[src/rtl/uart_pkg.sv]
// Shared UART definitions: the state encoding used by both the transmitter and
// the receiver, and the default framing parameters.
package uart_pkg;

  typedef enum logic [1:0] {
    IDLE  = 2'd0,
    START = 2'd1,
    DATA  = 2'd2,
    STOP  = 2'd3
  } uart_state_e;

  localparam int UART_RATE  = 16;
  localparam int UART_NBITS = 8;

endpackage

[src/rtl/uart_rx_os_if.sv]
// Receive-side bus: the tick enable and serial line come in; the parallel word
// and its done/error strobes go out.
interface uart_rx_os_if #(parameter int NBITS = uart_pkg::UART_NBITS);

  logic             ticks;
  logic             Rx;
  logic [NBITS-1:0] Rx_data;
  logic             Rx_done;
  logic             Rx_err;

  modport master (output ticks, output Rx, input Rx_data, input Rx_done, input Rx_err);
  modport slave  (input ticks, input Rx, output Rx_data, output Rx_done, output Rx_err);

endinterface

[src/rtl/uart_rx_sync.sv]
// Brings the asynchronous Rx pin into the clock domain and flags a
// high-to-low transition as seen at tick rate.
module uart_rx_sync (
  input  logic clk,
  input  logic rst,
  input  logic tick_i,
  input  logic rx_i,
  output logic rx_s_o,
  output logic start_edge_o
);

  logic sync1_q;
  logic sync2_q;
  logic rx_prev_q;

  // Everything resets high so a reset never looks like a start edge.
  always_ff @(posedge clk or negedge rst) begin
    if (!rst) begin
      sync1_q   <= 1'b1;
      sync2_q   <= 1'b1;
      rx_prev_q <= 1'b1;
    end else begin
      sync1_q <= rx_i;
      sync2_q <= sync1_q;
      if (tick_i) begin
        rx_prev_q <= sync2_q;
      end
    end
  end

  assign rx_s_o       = sync2_q;
  assign start_edge_o = rx_prev_q & ~sync2_q;

endmodule

[src/rtl/uart_rx_os.sv]
// Oversampling 8N1 receiver: finds the start bit centre, then samples each data
// bit and the stop bit at its centre, strobing done or framing error.
module uart_rx_os
  import uart_pkg::*;
#(
  parameter int RATE  = UART_RATE,
  parameter int NBITS = UART_NBITS
) (
  input  logic         clk,
  input  logic         rst,
  uart_rx_os_if.slave  bus
);

  localparam int CNT_W = $clog2(RATE);
  localparam int BIT_W = $clog2(NBITS + 1);

  localparam logic [CNT_W-1:0] CNT_MID  = CNT_W'(RATE / 2 - 1);
  localparam logic [CNT_W-1:0] CNT_LAST = CNT_W'(RATE - 1);
  localparam logic [BIT_W-1:0] BIT_LAST = BIT_W'(NBITS - 1);

  uart_state_e      state_q;
  logic [CNT_W-1:0] cnt_q;
  logic [BIT_W-1:0] bit_q;
  logic [NBITS-1:0] shift_q;
  logic [NBITS-1:0] data_q;
  logic             done_q;
  logic             err_q;

  logic rx_s;
  logic start_edge;

  uart_rx_sync u_sync (
    .clk          (clk),
    .rst          (rst),
    .tick_i       (bus.ticks),
    .rx_i         (bus.Rx),
    .rx_s_o       (rx_s),
    .start_edge_o (start_edge)
  );

  // Strobes default low every clk so they last one clk, not one tick.
  always_ff @(posedge clk or negedge rst) begin
    if (!rst) begin
      state_q <= IDLE;
      cnt_q   <= '0;
      bit_q   <= '0;
      shift_q <= '0;
      data_q  <= '0;
      done_q  <= 1'b0;
      err_q   <= 1'b0;
    end else begin
      done_q <= 1'b0;
      err_q  <= 1'b0;
      if (bus.ticks) begin
        unique case (state_q)
          IDLE: begin
            if (start_edge) begin
              state_q <= START;
              cnt_q   <= '0;
            end
          end
          START: begin
            if (cnt_q == CNT_MID) begin
              if (!rx_s) begin
                state_q <= DATA;
                cnt_q   <= '0;
                bit_q   <= '0;
              end else begin
                state_q <= IDLE;
              end
            end else begin
              cnt_q <= cnt_q + CNT_W'(1);
            end
          end
          DATA: begin
            if (cnt_q == CNT_LAST) begin
              shift_q <= {rx_s, shift_q[NBITS-1:1]};
              cnt_q   <= '0;
              bit_q   <= bit_q + BIT_W'(1);
              if (bit_q == BIT_LAST) begin
                state_q <= STOP;
              end
            end else begin
              cnt_q <= cnt_q + CNT_W'(1);
            end
          end
          STOP: begin
            // Leaving at mid stop bit gives half a bit to catch a back-to-back start.
            if (cnt_q == CNT_LAST) begin
              if (rx_s) begin
                data_q <= shift_q;
                done_q <= 1'b1;
              end else begin
                err_q <= 1'b1;
              end
              state_q <= IDLE;
              cnt_q   <= '0;
            end else begin
              cnt_q <= cnt_q + CNT_W'(1);
            end
          end
          default: state_q <= IDLE;
        endcase
      end
    end
  end

  assign bus.Rx_data = data_q;
  assign bus.Rx_done = done_q;
  assign bus.Rx_err  = err_q;

endmodule

[src/flat_wrapper.sv]
// flat-port wrapper written by rule: the top's interface ports become plain ports
module uart_rx_os_flat import uart_pkg::*;
#(
  parameter int RATE  = UART_RATE,
  parameter int NBITS = UART_NBITS
)
  (clk, rst, bus_ticks, bus_Rx, bus_Rx_data, bus_Rx_done, bus_Rx_err);
  uart_rx_os_if #(.NBITS(NBITS)) bus_i ();
  input  logic clk;
  input  logic rst;
  input wire logic [$bits(bus_i.ticks)-1:0] bus_ticks;
  input wire logic [$bits(bus_i.Rx)-1:0] bus_Rx;
  output wire logic [$bits(bus_i.Rx_data)-1:0] bus_Rx_data;
  output wire logic [$bits(bus_i.Rx_done)-1:0] bus_Rx_done;
  output wire logic [$bits(bus_i.Rx_err)-1:0] bus_Rx_err;
  assign bus_i.ticks = bus_ticks;
  assign bus_i.Rx = bus_Rx;
  assign bus_Rx_data = bus_i.Rx_data;
  assign bus_Rx_done = bus_i.Rx_done;
  assign bus_Rx_err = bus_i.Rx_err;
  uart_rx_os #(.RATE(RATE), .NBITS(NBITS)) u_core (.clk(clk), .rst(rst), .bus(bus_i));
endmodule
[config.mk]
export PLATFORM = asap7
export DESIGN_NAME = uart_rx_os_flat
export DESIGN_NICKNAME = d
export VERILOG_FILES = /design/src/rtl/uart_pkg.sv /design/src/rtl/uart_rx_os_if.sv /design/src/rtl/uart_rx_sync.sv /design/src/rtl/uart_rx_os.sv /design/src/flat_wrapper.sv
export SDC_FILE = /design/constraint.sdc
export NUM_CORES = 1
export LEC_CHECK = 0
export ABC_AREA = 1
export ABC_CLOCK_PERIOD_IN_PS = 690
export BUFFER_PORTS_ARGS = -buffer_cell BUFx4_ASAP7_75t_R
export CAP_MARGIN = 5
export CORE_UTILIZATION = 60
export CORNER = TC
export CTS_CLUSTER_DIAMETER = 25
export DETAILED_ROUTE_END_ITERATION = 8
export PLACE_DENSITY = 0.81
export REMOVE_ABC_BUFFERS = 1
export SLEW_MARGIN = 20
export SYNTH_ARGS = -nofsm -noshare
export SYNTH_HDL_FRONTEND = slang
export SYNTH_SLANG_ARGS = --single-unit
export TNS_END_PERCENT = 1
[constraint.sdc]
# times in ps, capacitances in fF
create_clock -name clk -period 690 [get_ports clk]
set_input_delay 172.5 -clock clk [delete_from_list [all_inputs] [get_ports clk]]
set_output_delay 172.5 -clock clk [all_outputs]
set_load 0.5 [all_outputs]
After elaboration in Yosys (flattened, before gate mapping) --
Index checks and enable logic that the tools add are counted. W data, S select, Z words.
Word-level totals: register bits after elaboration 31, input bits 4, word-level logic and storage cells 58
Cells by class: add/sub/neg operators 2, equal/unequal tests 13, muxes and demuxes 23, bitwise gates (word level) 2, reduce and logical (&&, ||, !) cells 8
Operator list (number):
- $mux W4 | 6
- $mux W2 | 6
- $pmux W4 S3 | 1
- $ne A2 B1 Y1 const B | 5
- $add A4 B1 Y4 const B | 2
- $eq A4 B3 Y1 const B | 2
- $mux W1 | 8
- $pmux W2 S4 | 1
- $pmux W4 S2 | 1
- $reduce_and A3 Y1 | 2
- $reduce_and A6 Y1 | 1
- $reduce_and A5 Y1 | 1
- $eq A2 B2 Y1 const B | 2
- $eq A4 B4 Y1 const B | 1
- $reduce_and A4 Y1 | 1
- $ne A3 B3 Y1 const B | 1
- $eq A2 B1 Y1 const B | 1
- $logic_not A2 Y1 | 1
- $ne A2 B2 Y1 const B | 1
- $reduce_bool A2 Y1 | 1
- $reduce_or A2 Y1 | 1
- $and A1 B1 Y1 | 1
- $not A1 Y1 | 1

Longest topological paths before layout --
Gate-level depths: netlist of run 1.
depth in word-level cells 4, gate-level depth with buffers 7, depth with buffers taken out 7

Cells and area by module --
From an unflattened synthesis of run 1, not the netlist that was laid out.
Unflattened totals: cell total of the unflattened synthesis 172, area, all modules 24.582 µm²
By module, submodules not included:
- uart_rx_os | times used 1, cells each 160, area each 22.701 µm², seq. area each 10.614 µm²
- uart_rx_sync | times used 1, cells each 12, area each 1.881 µm², seq. area each 1.137 µm²

Worst setup path after synthesis of run 1 --
No wires, ideal clock.
path type input to register, from input bus_ticks, to register u_core.cnt_q[2], setup time 24.2 ps, data arrival time 300.9 ps, data required time 665.8 ps, setup slack 364.9 ps, cell stages on the path 7, path through INVx2 > BUFx2 > AOI21x1 > INVx2 > NOR2x2 > INVx1 > OAI21x1
Between the ends: word-level cells in the longest chain between the ends 1
Ends and longest elaborated chain:
- start, declared | line flat_wrapper.sv:11 | input wire logic [$bits(bus_i.ticks)-1:0] bus_ticks;
- $reduce_and A3 Y1 (no source line)
- end signal, assigned | line uart_rx_os.sv:72 | cnt_q <= cnt_q + CNT_W'(1);
- end signal, assigned | line uart_rx_os.sv:84 | cnt_q <= cnt_q + CNT_W'(1);
- end signal, assigned | line uart_rx_os.sv:99 | cnt_q <= cnt_q + CNT_W'(1);
- end, declared | line uart_rx_os.sv:22 | logic [CNT_W-1:0] cnt_q;
No other way between the ends. A chain may end at the register's enable or synchronous reset.

Worst setup path after layout of run 1 --
from register u_core.data_q[1] (netlist: u_core.bus.Rx_data[1]), to output bus_Rx_data[1]
RTL lines:
- start, declared | line uart_rx_os.sv:25 | logic [NBITS-1:0] data_q;
- start signal, assigned | line uart_rx_os.sv:91 | data_q <= shift_q;
- end, declared | line flat_wrapper.sv:13 | output wire logic [$bits(bus_i.Rx_data)-1:0] bus_Rx_data;
No word-level cell between the ends.

==> results of run 1 <==
==> layer usage <==
metal / wire length, µm / track usage, %
M7: 0 / 0
M6: 0 / 0
M5: 8 / 2.016
M4: 34 / 2.701
M3: 193 / 14.87
M2: 135 / 15.34
==> registers in the layout, indices dropped and copies added, names as in the netlist <==
name / flops
u_core.bit_q: 4
u_core.bus.Rx_data: 8
u_core.bus.Rx_done: 1
u_core.bus.Rx_err: 1
u_core.cnt_q: 4
u_core.shift_q: 8
u_core.state_q: 2
u_core.u_sync.rx_prev_q: 1
u_core.u_sync.rx_s_o: 1
u_core.u_sync.sync1_q: 1
==> placed cells by master, fill, tap and decap left out, types with 5 or more instances in the layout <==
cell type	synthesis	final
BUFx2	2	6
DFFASRHQNx1	31	31
NAND2x1	24	24
INVx2	5	5
OA21x2	10	10
TIEHIx1	1	31
OR4x1	8	8
AND2x2	7	7
INVx1	23	23
NOR2x1	7	7
OAI21x1	18	18
BUFx4	0	13
AO21x1	17	17
==> kinds of logic after synthesis <==
logic type | count (synthesis) | share of synthesized area (%)
other | 1 | 0.1749
XOR/XNOR | 1 | 0.6414
AND/OR/NAND/NOR | 61 | 24.37
AO/OA/AOI/OAI | 48 | 19.83
flip-flops | 31 | 47.00
buffers and inverters | 34 | 7.988
==> worst max path at each step <==
| stage | end | cells past startpoint | startpoint | slack (ps) |
|---|---|---|---|---|
| after global routing | bus_Rx_data[1] | 2 | u_core.bus.Rx_data[1] | 360 |
| after global placement | u_core.bus.Rx_data[0] | 6 | bus_ticks | 338 |
| after floorplan | u_core.bus.Rx_data[1] | 5 | bus_ticks | 379 |
| after CTS | bus_Rx_data[1] | 2 | u_core.bus.Rx_data[1] | 365 |
| after detailed placement | u_core.bus.Rx_data[4] | 6 | bus_ticks | 335 |
| final | bus_Rx_data[1] | 2 | u_core.bus.Rx_data[1] | 366 |
==> area by class of cell <==
cell class | instances | area, µm² | share of cell area (%)
clock buffers | 6 | 0.4374 | 1.523
inverters | 28 | 1.298 | 4.518
multi-input cells | 110 | 11.21 | 39.04
flip-flops and latches | 31 | 11.75 | 40.91
well taps | 46 | 1.341 | 4.670
tie cells | 31 | 1.356 | 4.721
repair buffers | 13 | 1.327 | 4.619
==> critical path: stages (launching register included) <==
cell and delay, ps:
DFFASRHQNx1 59, INVx1 17, BUFx4 27
==> power groups by stage <==
stage | combinational (mW) | sequential (mW) | clock (mW)
2_1_floorplan | 0.0568 | 0.0616 | 0
3_3_place_gp | 0.0627 | 0.0626 | 0
3_5_place_dp | 0.0637 | 0.0630 | 0
4_1_cts | 0.0639 | 0.0617 | 0.0247
5_1_grt | 0.0671 | 0.0624 | 0.0262
6_report | 0.0637 | 0.0617 | 0.0240
==> metrics.md, run 1 <==
| Metric | Value |
|---|---|
| Final period utilization | `a little under half` |
| Worst Setup Path Type | `reg2out` |
| Number of top-level pins | `14` |
| Worst Setup Start Kind | `flip-flop` |
| CTS resizes | `0` |
| Power density of the placed cells | `around 5200 nW/µm²` |
| Leak | `20.55 nW` |
| Area grow syn2layout | `14.87%` |
| Number of instances in the placed design | `~260` |
| Count of final max-slew check failures | `0` |
| Total of hold buffers inserted after clock tree synthesis | `0` |
| Antenna Violating Nets Remaining | `0` |
| Total length of routed wires | `372 µm` |
| Vias/cell | `5.898` |
| Wire length of the first global-routing pass | `629 µm` |
| Number of design rule violations left after detail routing | `0` |
| Hold Startpoint | `u_core.u_sync.sync1_q` |
| Yosys warns | `1` |
| TritonCTS buffer count | `5` |
| Most used DFF post-synth | `DFFASRHQNx1` |
| Most frequent cell after synthesis | `DFFASRHQNx1` |
| Total Nets Final | `224` |
| RSZ-0062 raised after global routing | `no` |
| R2R depth | `7` |
| Total negative slack | `0 ps` |
| Max-cap violation count | `0` |
| Die Footprint | `approximately 71 µm²` |
| Wire length per cell | `1.404 µm` |
| Asr flop ratio synth | `100.0%` |
| Horizontal extent of the die | `8.455 µm` |
| Setup violations, final | `0` |
| Power after layout | `0.1494 mW` |
| Critical-path maximum fanout | `2` |
| Total global routing overflow | `0` |
| Clk Latency, worst-skew pair | `48 ps` |
| Area leader, netlist | `DFFASRHQNx1` |
| Switching share of power | `43.99%` |
| Master cell of the clock root buffer | `BUFx2` |
| Cell Area, Synth | `~25 µm²` |
| Routability-driven placement congestion ratio | `0.4781` |
| Fmax | `~3.1 GHz` |
| Synth Register Bits | `31` |
| Result of the run | `finished, final reports clean` |
| Setup slack of the most critical reg-to-reg path | `389 ps` |
| Terminating pin of the worst hold path | `u_core.u_sync.rx_s_o` |
| Area share of the largest cell type after synthesis | `47.00%` |
| Finished layout cell area | `28.72 µm²` |
| IR Drop Worst-Case VDD | `2.056 mV` |
| Placement Setup Slack | `335.2 ps` |
| Final core utilization | `between 70% and 80%` |
| Overall die height | `approximately 8.5 µm` |
| Cell count after synthesis | `approximately 180` |
| Main area contributors after synthesis | `DFFASRHQNx1, NAND2x1, OAI21x1` |
| First-iteration detailed-routing DRC count | `50` |
| HP Class | `reg2reg` |
| Sequential share of power | `between 40 and 50%` |
| Cell variety after synth | `24` |
| Hold slack final | `46.08 ps` |
| Via count of the first global-routing pass | `about 1400` |
| Data required time of the worst path | `518 ps` |
| Switching power | `0.06571 mW` |
| Sort of element at the end of the critical path | `output port` |
| Data arrival time of the critical path | `152 ps` |
| Vias after detailed routing | `1563` |
| Share of the yosys chip area belonging to registers | `47.00%` |
| Clk pin slew, worst setup/hold paths | `26 ps` |
| Number of antenna repair diodes | `0` |
| # clock sinks | `31` |
| Core area | `39.91 µm²` |
| Ratio of cells with drive above 1 in the final layout | `22.83%` |
| Worst-case headroom to the max-slew limit | `between 70% and 80%` |
| Worst-case clock buffer depth | `2` |
| Final critical delay including setup and external delays | `approximately 320 ps` |
| Initial standard-cell utilization of the core | `around 63%` |
| Fin worst setup slack | `between 300 and 400 ps` |
| P_int | `0.08365 mW` |
| Ranking of synthesized cells by instance count | `DFFASRHQNx1, NAND2x1, INVx1` |
| Part of the total power dissipated in combinational logic | `42.6%` |
| Slew at the pin closest to its max-slew limit | `85.84 ps` |
| Clock tree from TritonCTS | `done` |
| HPWL after detailed placement | `289.8 µm` |
| Origin of the critical flop-to-flop path | `u_core.state_q[0]` |
| Hold depth | `1` |
| Mean instance size in the synthesized netlist | `0.1421 µm²` |
| Fill cell count | `205` |
| Max H-tree Level | `2` |
| Standard cell area after detailed placement | `28.29 µm²` |
| Largest net degree at the start of global routing | `32` |
| Port Buffer Count | `13` |
| Std cell rows | `23` |
| Number of setup buffers added after CTS | `0` |
| Detailed-router iteration count before antenna repair | `3` |
| Final clock skew | `between 3 and 4 ps` |
| Part of the total power dissipated in the clock network | `16.1%` |
| Global router's overall resource usage | `7.132%` |
| Number of failing hold endpoints at the final stage | `0` |
| Final cell count without fillers | `265` |
| Capture instance of the worst register-to-register path | `u_core.bit_q[1]` |
Power figures use the tool's default switching activity.
==> run 2, diff against run 1 <==
- ABC_CLOCK_PERIOD_IN_PS: 690 -> 330
- clock period: 690 -> 330 ps (I/O delays scaled with it)
==> metrics.md, run 2 (same netlist as run 1, synthesis figures left out) <==
| Metric | Value |
|---|---|
| Result of the run | `finished, final reports clean` |
| Clock tree from TritonCTS | `done` |
| Final critical delay including setup and external delays | `around 280 ps` |
| Initial standard-cell utilization of the core | `62.66% (unchanged)` |
| Final clock skew | `5.133 ps (+1.348 ps)` |
| Max-cap violation count | `0 (unchanged)` |
| DRT M2 WL | `141 µm (+4.4%)` |
| Placement Setup Slack | `52.53 ps (-282.6 ps)` |
| Overall die height | `8.455 µm (unchanged)` |
| Data arrival time of the critical path | `310 ps (+158 ps)` |
| Number of antenna repair diodes | `0 (unchanged)` |
| Most frequent cells in the layout | `DFFASRHQNx1, TIEHIx1, NAND2x1, INVx1, OAI21x1` |
| Port Buffer Count | `13 (unchanged)` |
| Total of hold buffers inserted after clock tree synthesis | `0 (unchanged)` |
| Sort of element at the end of the critical path | `flip-flop` |
| CTS resizes | `0 (unchanged)` |
| Ratio of cells with drive above 1 in the final layout | `24.22% (+1.4 points)` |
| Power density of the placed cells | `11490 nW/µm² (+120%)` |
| Detailed-router iteration count before antenna repair | `4 (+1)` |
| Fill cell count | `196 (-4.4%)` |
| # clock sinks | `31 (unchanged)` |
| Fin worst setup slack | `50.83 ps (-315.1 ps)` |
| Number of design rule violations left after detail routing | `0 (unchanged)` |
| Power after layout | `0.3354 mW (+120%)` |
| Via count of the first global-routing pass | `1530 (+8.7%)` |
| RSZ-0062 raised after global routing | `no` |
| Global router's overall resource usage | `7.396% (+0.26 points)` |
| Clk Latency, worst-skew pair | `51 ps (+3 ps)` |
| Worst Setup Start Kind | `flip-flop` |
| First-iteration detailed-routing DRC count | `22 (-56%)` |
| Total global routing overflow | `0 (unchanged)` |
| Fmax | `roughly 3.6 GHz` |
| Final period utilization | `84.60%` |
| Number of top-level pins | `14 (unchanged)` |
| Leak | `21.34 nW (+3.8%)` |
| Core area | `39.91 µm² (unchanged)` |
| Wire length of the first global-routing pass | `658 µm (+4.6%)` |
| Total length of routed wires | `380 µm (+2.2%)` |
| R2R depth | `7 (unchanged)` |
| HP Class | `in2async` |
| HPWL after detailed placement | `290 µm (about the same)` |
| IR Drop Worst-Case VDD | `5.203 mV (+150%)` |
| Setup violations, final | `0 (unchanged)` |
| Final core utilization | `73.15% (+1.2 points)` |
| Antenna Violating Nets Remaining | `0 (unchanged)` |
| Vias/cell | `5.870 (-0.48%)` |
| Worst Setup Path Type | `reg2reg` |
| Routability-driven placement congestion ratio | `0.4795 (+0.29%)` |
| Number of setup buffers added after CTS | `0 (unchanged)` |
| Die Footprint | `71.49 µm² (unchanged)` |
| Area grow syn2layout | `16.73%` |
| Master cell of the clock root buffer | `BUFx2` |
| Count of final max-slew check failures | `0 (unchanged)` |
| Data required time of the worst path | `361 ps (-157 ps)` |
| Total negative slack | `0 ps (unchanged)` |
| Worst-case headroom to the max-slew limit | `72.75% (-0.43 points)` |
| Std cell rows | `23 (unchanged)` |
| Amount of wire on M4 after detailed routing | `27 µm (-21%)` |
| Critical-path maximum fanout | `12 (+10)` |
| Vias after detailed routing | `1579 (+1.0%)` |
| Worst-case clock buffer depth | `2 (unchanged)` |
| Number of failing hold endpoints at the final stage | `0 (unchanged)` |
| TritonCTS buffer count | `5 (unchanged)` |
| Horizontal extent of the die | `8.455 µm (unchanged)` |
| Largest net degree at the start of global routing | `32 (unchanged)` |
| Clk pin slew, worst setup/hold paths | `31 ps (+6 ps)` |
| Total Nets Final | `226 (+0.89%)` |
| Wire length per cell | `1.413 µm (+0.63%)` |
| Max H-tree Level | `2 (unchanged)` |
| WL M3 | `203 µm (+5.2%)` |
| Slew at the pin closest to its max-slew limit | `87.20 ps (+1.363 ps)` |
-- run 2: final timing paths --
check / from / slack (ps) / endpoint
worst min-delay path: rst / 37 / u_core.bus.Rx_data[5]
worst max register to register: u_core.state_q[0] / 51 / u_core.bit_q[3]
min in group clk: bus_Rx / 37 / u_core.u_sync.sync1_q
max in group asynchronous: rst / 239 / u_core.u_sync.sync1_q
worst min register to register: u_core.u_sync.sync1_q / 45 / u_core.u_sync.rx_s_o
worst max-delay path: u_core.state_q[0] / 51 / u_core.bit_q[3]
-- run 2: critical path, stage by stage (launching register included) --
cell         delay, ps
DFFASRHQNx1         88
INVx2               29
NOR2x2              34
INVx2               27
AOI21x1             21
NAND2x1             31
OAI21x1             18
OAI21x1             10
-- run 2: through the flow --
step / instances / area (µm²) / hold WS, ps
floorplan: 200 / 25.62 / 46.63
global placement: 261 / 28.46 / 46.68
detailed placement: 261 / 28.46 / 46.97
CTS: 269 / 29.19 / 35.33
global route: 269 / 29.19 / 31.92
finish: 269 / 29.19 / 36.67
-- run 2: area by class of cell --
type                            instances  area [µm²]  share of cell area, %
Clock inverter                          1     0.08748                 0.2997
Multi-Input combinational cell        110       11.21                  38.41
Sequential cell                        31       11.75                  40.26
Tie cell                               31       1.356                  4.645
Tap cell                               46       1.341                  4.595
Timing Repair Buffer                   15       1.502                  5.145
Inverter                               28       1.298                  4.446
Clock buffer                            7      0.6415                  2.198
-- run 2: metal layers --
layer  part of all wire [%]  up-vias  track usage, %
M6                        0        0               0
M5                      2.1        0           2.647
M7                        0        -               0
M1                        -      626               -
M4                      7.1       12           2.281
M3                       53       79           15.42
M2                       37      862           15.90
-- run 2: where the power goes --
group | total [mW] | switching [mW] | internal, mW
clock network | 0.0704 | 0.0380 | 0.0324
logic | 0.136 | 0.0836 | 0.0528
registers | 0.129 | 0.0238 | 0.105
total | 0.335 | 0.145 | 0.190
==> run 3, diff against run 2 <==
- ABC_CLOCK_PERIOD_IN_PS: 330 -> 270
- clock period: 330 -> 270 ps (I/O delays scaled with it)
==> metrics.md, run 3 (same netlist as run 1, synthesis figures left out) <==
| Metric | Value |
|---|---|
| Result of the run | `finished, final reports clean` |
| Finished layout cell area | `29.63 µm² (+1.5%)` |
| Wire length of the first global-routing pass | `680 µm (+3.3%)` |
| HPWL after detailed placement | `303.9 µm (+4.8%)` |
| RSZ-0062 raised after global routing | `no` |
| Die Footprint | `71.49 µm² (unchanged)` |
| IR Drop Worst-Case VDD | `5.794 mV (+11%)` |
| Vias after detailed routing | `1595 (+1.0%)` |
| Total length of routed wires | `397 µm (+4.5%)` |
| Sort of element at the end of the critical path | `flip-flop` |
| Final clock skew | `4.822 ps (-0.3110 ps)` |
| Number of design rule violations left after detail routing | `0 (unchanged)` |
| Total negative slack | `0 ps (unchanged)` |
| Most frequent cells in the layout | `DFFASRHQNx1, TIEHIx1, NAND2x1, INVx1, OAI21x1` |
| Slowest-stage cell, CP | `DFFASRHQNx1` |
| Power density of the placed cells | `14420 nW/µm² (+26%)` |
| Worst path top cell family by delay | `flip-flops` |
| # clock sinks | `31 (unchanged)` |
| Clk pin slew, worst setup/hold paths | `30 ps (-2 ps)` |
| Vias/cell | `5.842 (-0.47%)` |
| First-iteration detailed-routing DRC count | `26 (+18%)` |
| Final critical delay including setup and external delays | `254.1 ps (-25.06 ps)` |
| Initial standard-cell utilization of the core | `62.66% (unchanged)` |
| Total of hold buffers inserted after clock tree synthesis | `0 (unchanged)` |
| Final period utilization | `94.12% (+9.5 points)` |
| Standard cell area after detailed placement | `28.81 µm² (+1.2%)` |
| Number of setup buffers added after CTS | `0 (unchanged)` |
| Max H-tree Level | `2 (unchanged)` |
| Critical-path maximum fanout | `7 (-5)` |
| Worst-case headroom to the max-slew limit | `76.61% (+3.9 points)` |
| TritonCTS buffer count | `5 (unchanged)` |
| Number of antenna repair diodes | `0 (unchanged)` |
| R2R depth | `6 (-1)` |
| Port Buffer Count | `13 (unchanged)` |
| Antenna Violating Nets Remaining | `0 (unchanged)` |
| Max-cap violation count | `0 (unchanged)` |
| Worst setup path startpoint | `u_core.cnt_q[0]` |
| Fmax | `3.935 GHz (+9.9%)` |
| Crit-path max cell delay | `82 ps (-6 ps)` |
| Data arrival time of the critical path | `288 ps (-22 ps)` |
| Std cell rows | `23 (unchanged)` |
| Via count of the first global-routing pass | `1556 (+1.7%)` |
| CTS resizes | `0 (unchanged)` |
| Number of instances in the placed design | `265 (+1.5%)` |
| Leak | `22.09 nW (+3.6%)` |
| Worst Setup Path Type | `reg2reg` |
| Part of the total power dissipated in combinational logic | `42.6% (+1.9 points)` |
| Detailed-router iteration count before antenna repair | `4 (unchanged)` |
| Slew at the pin closest to its max-slew limit | `74.84 ps (-12.36 ps)` |
| Setup violations, final | `0 (unchanged)` |
| Sequential share of power | `35.4% (-3.0 points)` |
| Clock tree from TritonCTS | `done` |
| Ratio of cells with drive above 1 in the final layout | `25.55% (+1.3 points)` |
| Final cell count without fillers | `273 (+1.5%)` |
| P_int | `0.2472 mW (+30%)` |
| Worst Setup Start Kind | `flip-flop` |
| Global router's overall resource usage | `7.712% (+0.32 points)` |
| Worst-case clock buffer depth | `2 (unchanged)` |
| Clk Latency, worst-skew pair | `51 ps (about the same)` |
| Switching power | `0.1801 mW (+24%)` |
| Setup slack of the most critical reg-to-reg path | `16 ps (-35 ps)` |
| Part of the total power dissipated in the clock network | `22.0% (+1.0 points)` |
| Fin worst setup slack | `15.88 ps (-34.94 ps)` |
| Data required time of the worst path | `304 ps (-57 ps)` |
| Switching share of power | `42.14% (-1.2 points)` |
| HP Class | `in2reg` |
| Overall die height | `8.455 µm (unchanged)` |
| Total global routing overflow | `0 (unchanged)` |
| Capture instance of the worst register-to-register path | `u_core.state_q[0]` |
| Master cell of the clock root buffer | `BUFx2` |
| Total Nets Final | `230 (+1.8%)` |
| Area grow syn2layout | `18.48%` |
| Worst Setup EP | `u_core.state_q[0]` |
| Wire length per cell | `1.454 µm (+2.9%)` |
| Number of failing hold endpoints at the final stage | `0 (unchanged)` |
| Total buffers and inverters traversed by the critical path | `1 (-1)` |
| Cell Chain, Critical Path | `NOR2x2 > INVx1 > OAI21x1 > AND2x2 > NAND2x1 > XOR2x2` |
| Horizontal extent of the die | `8.455 µm (unchanged)` |
| Number of logic stages on the critical path including buffering | `6 (-1)` |
| Placement Setup Slack | `19.71 ps (-32.82 ps)` |
| Count of final max-slew check failures | `0 (unchanged)` |
| Origin of the critical flop-to-flop path | `u_core.cnt_q[0]` |
| Largest net degree at the start of global routing | `32 (unchanged)` |
| Routability-driven placement congestion ratio | `0.4924 (+2.7%)` |
| Number of top-level pins | `14 (unchanged)` |
| Hold Startpoint | `bus_Rx` |
| Core area | `39.91 µm² (unchanged)` |
## run 3: changes by cell type in the layout (fill, tap and decap cells not counted)
cell,change
INVx4,-1
INVx3,+1
BUFx3,+4
BUFx2,-1
BUFx8,+1
## run 3: worst min path at each step
| stage | cells past startpoint | to | slack, ps |
|---|---|---|---|
| after floorplan | 0 | u_core.u_sync.rx_prev_q | 41 |
| after global placement | 1 | u_core.u_sync.rx_s_o | 47 |
| after detailed placement | 1 | u_core.u_sync.rx_s_o | 48 |
| after CTS | 1 | u_core.u_sync.sync1_q | 20 |
| after global routing | 1 | u_core.u_sync.sync1_q | 17 |
| final | 1 | u_core.u_sync.sync1_q | 20 |
## run 3: power groups by stage
stage	registers, mW	logic, mW	clock network (mW)
2_1_floorplan	0.157	0.145	0
3_3_place_gp	0.154	0.177	0
3_5_place_dp	0.155	0.181	0
4_1_cts	0.151	0.182	0.0949
5_1_grt	0.153	0.191	0.0989
6_report	0.151	0.182	0.0941
## run 3: final cells by class
cell class / instances / area (µm²)
clock buffers: 7 / 0.7436
clock inverters: 1 / 0.07290
fillers: 212 / 10.28
inverters: 28 / 1.298
multi-input cells: 110 / 11.21
flip-flops and latches: 31 / 11.75
well taps: 46 / 1.341
tie cells: 31 / 1.356
repair buffers: 19 / 1.852
## run 3: layer usage
metal,track usage [%],routed length [µm]
M2,16.87,142
M3,15.70,210
M4,2.821,34
M5,2.457,10
M6,0,0
M7,0,0
## run 3: worst reg2reg max path: cells and delay by family, from the launching register on
kind / cells / stage delay (ps)
DFF: 1 / 82
and+or+nand+nor: 3 / 69
xor gates and xnor gates: 1 / 34
AOI/OAI and AO/OA: 1 / 28
buffers and inverters: 1 / 23
## run 3: metrics by stage
stage	power [mW]	hold WS, ps	utilization [%]
2_1_floorplan	0.3025	40.83	-
3_3_place_gp	0.3312	46.85	72.20
3_5_place_dp	0.3359	47.72	72.20
4_1_cts	0.4280	19.83	74.24
5_1_grt	0.4423	17.24	74.24
6_report	0.4273	20.39	74.24
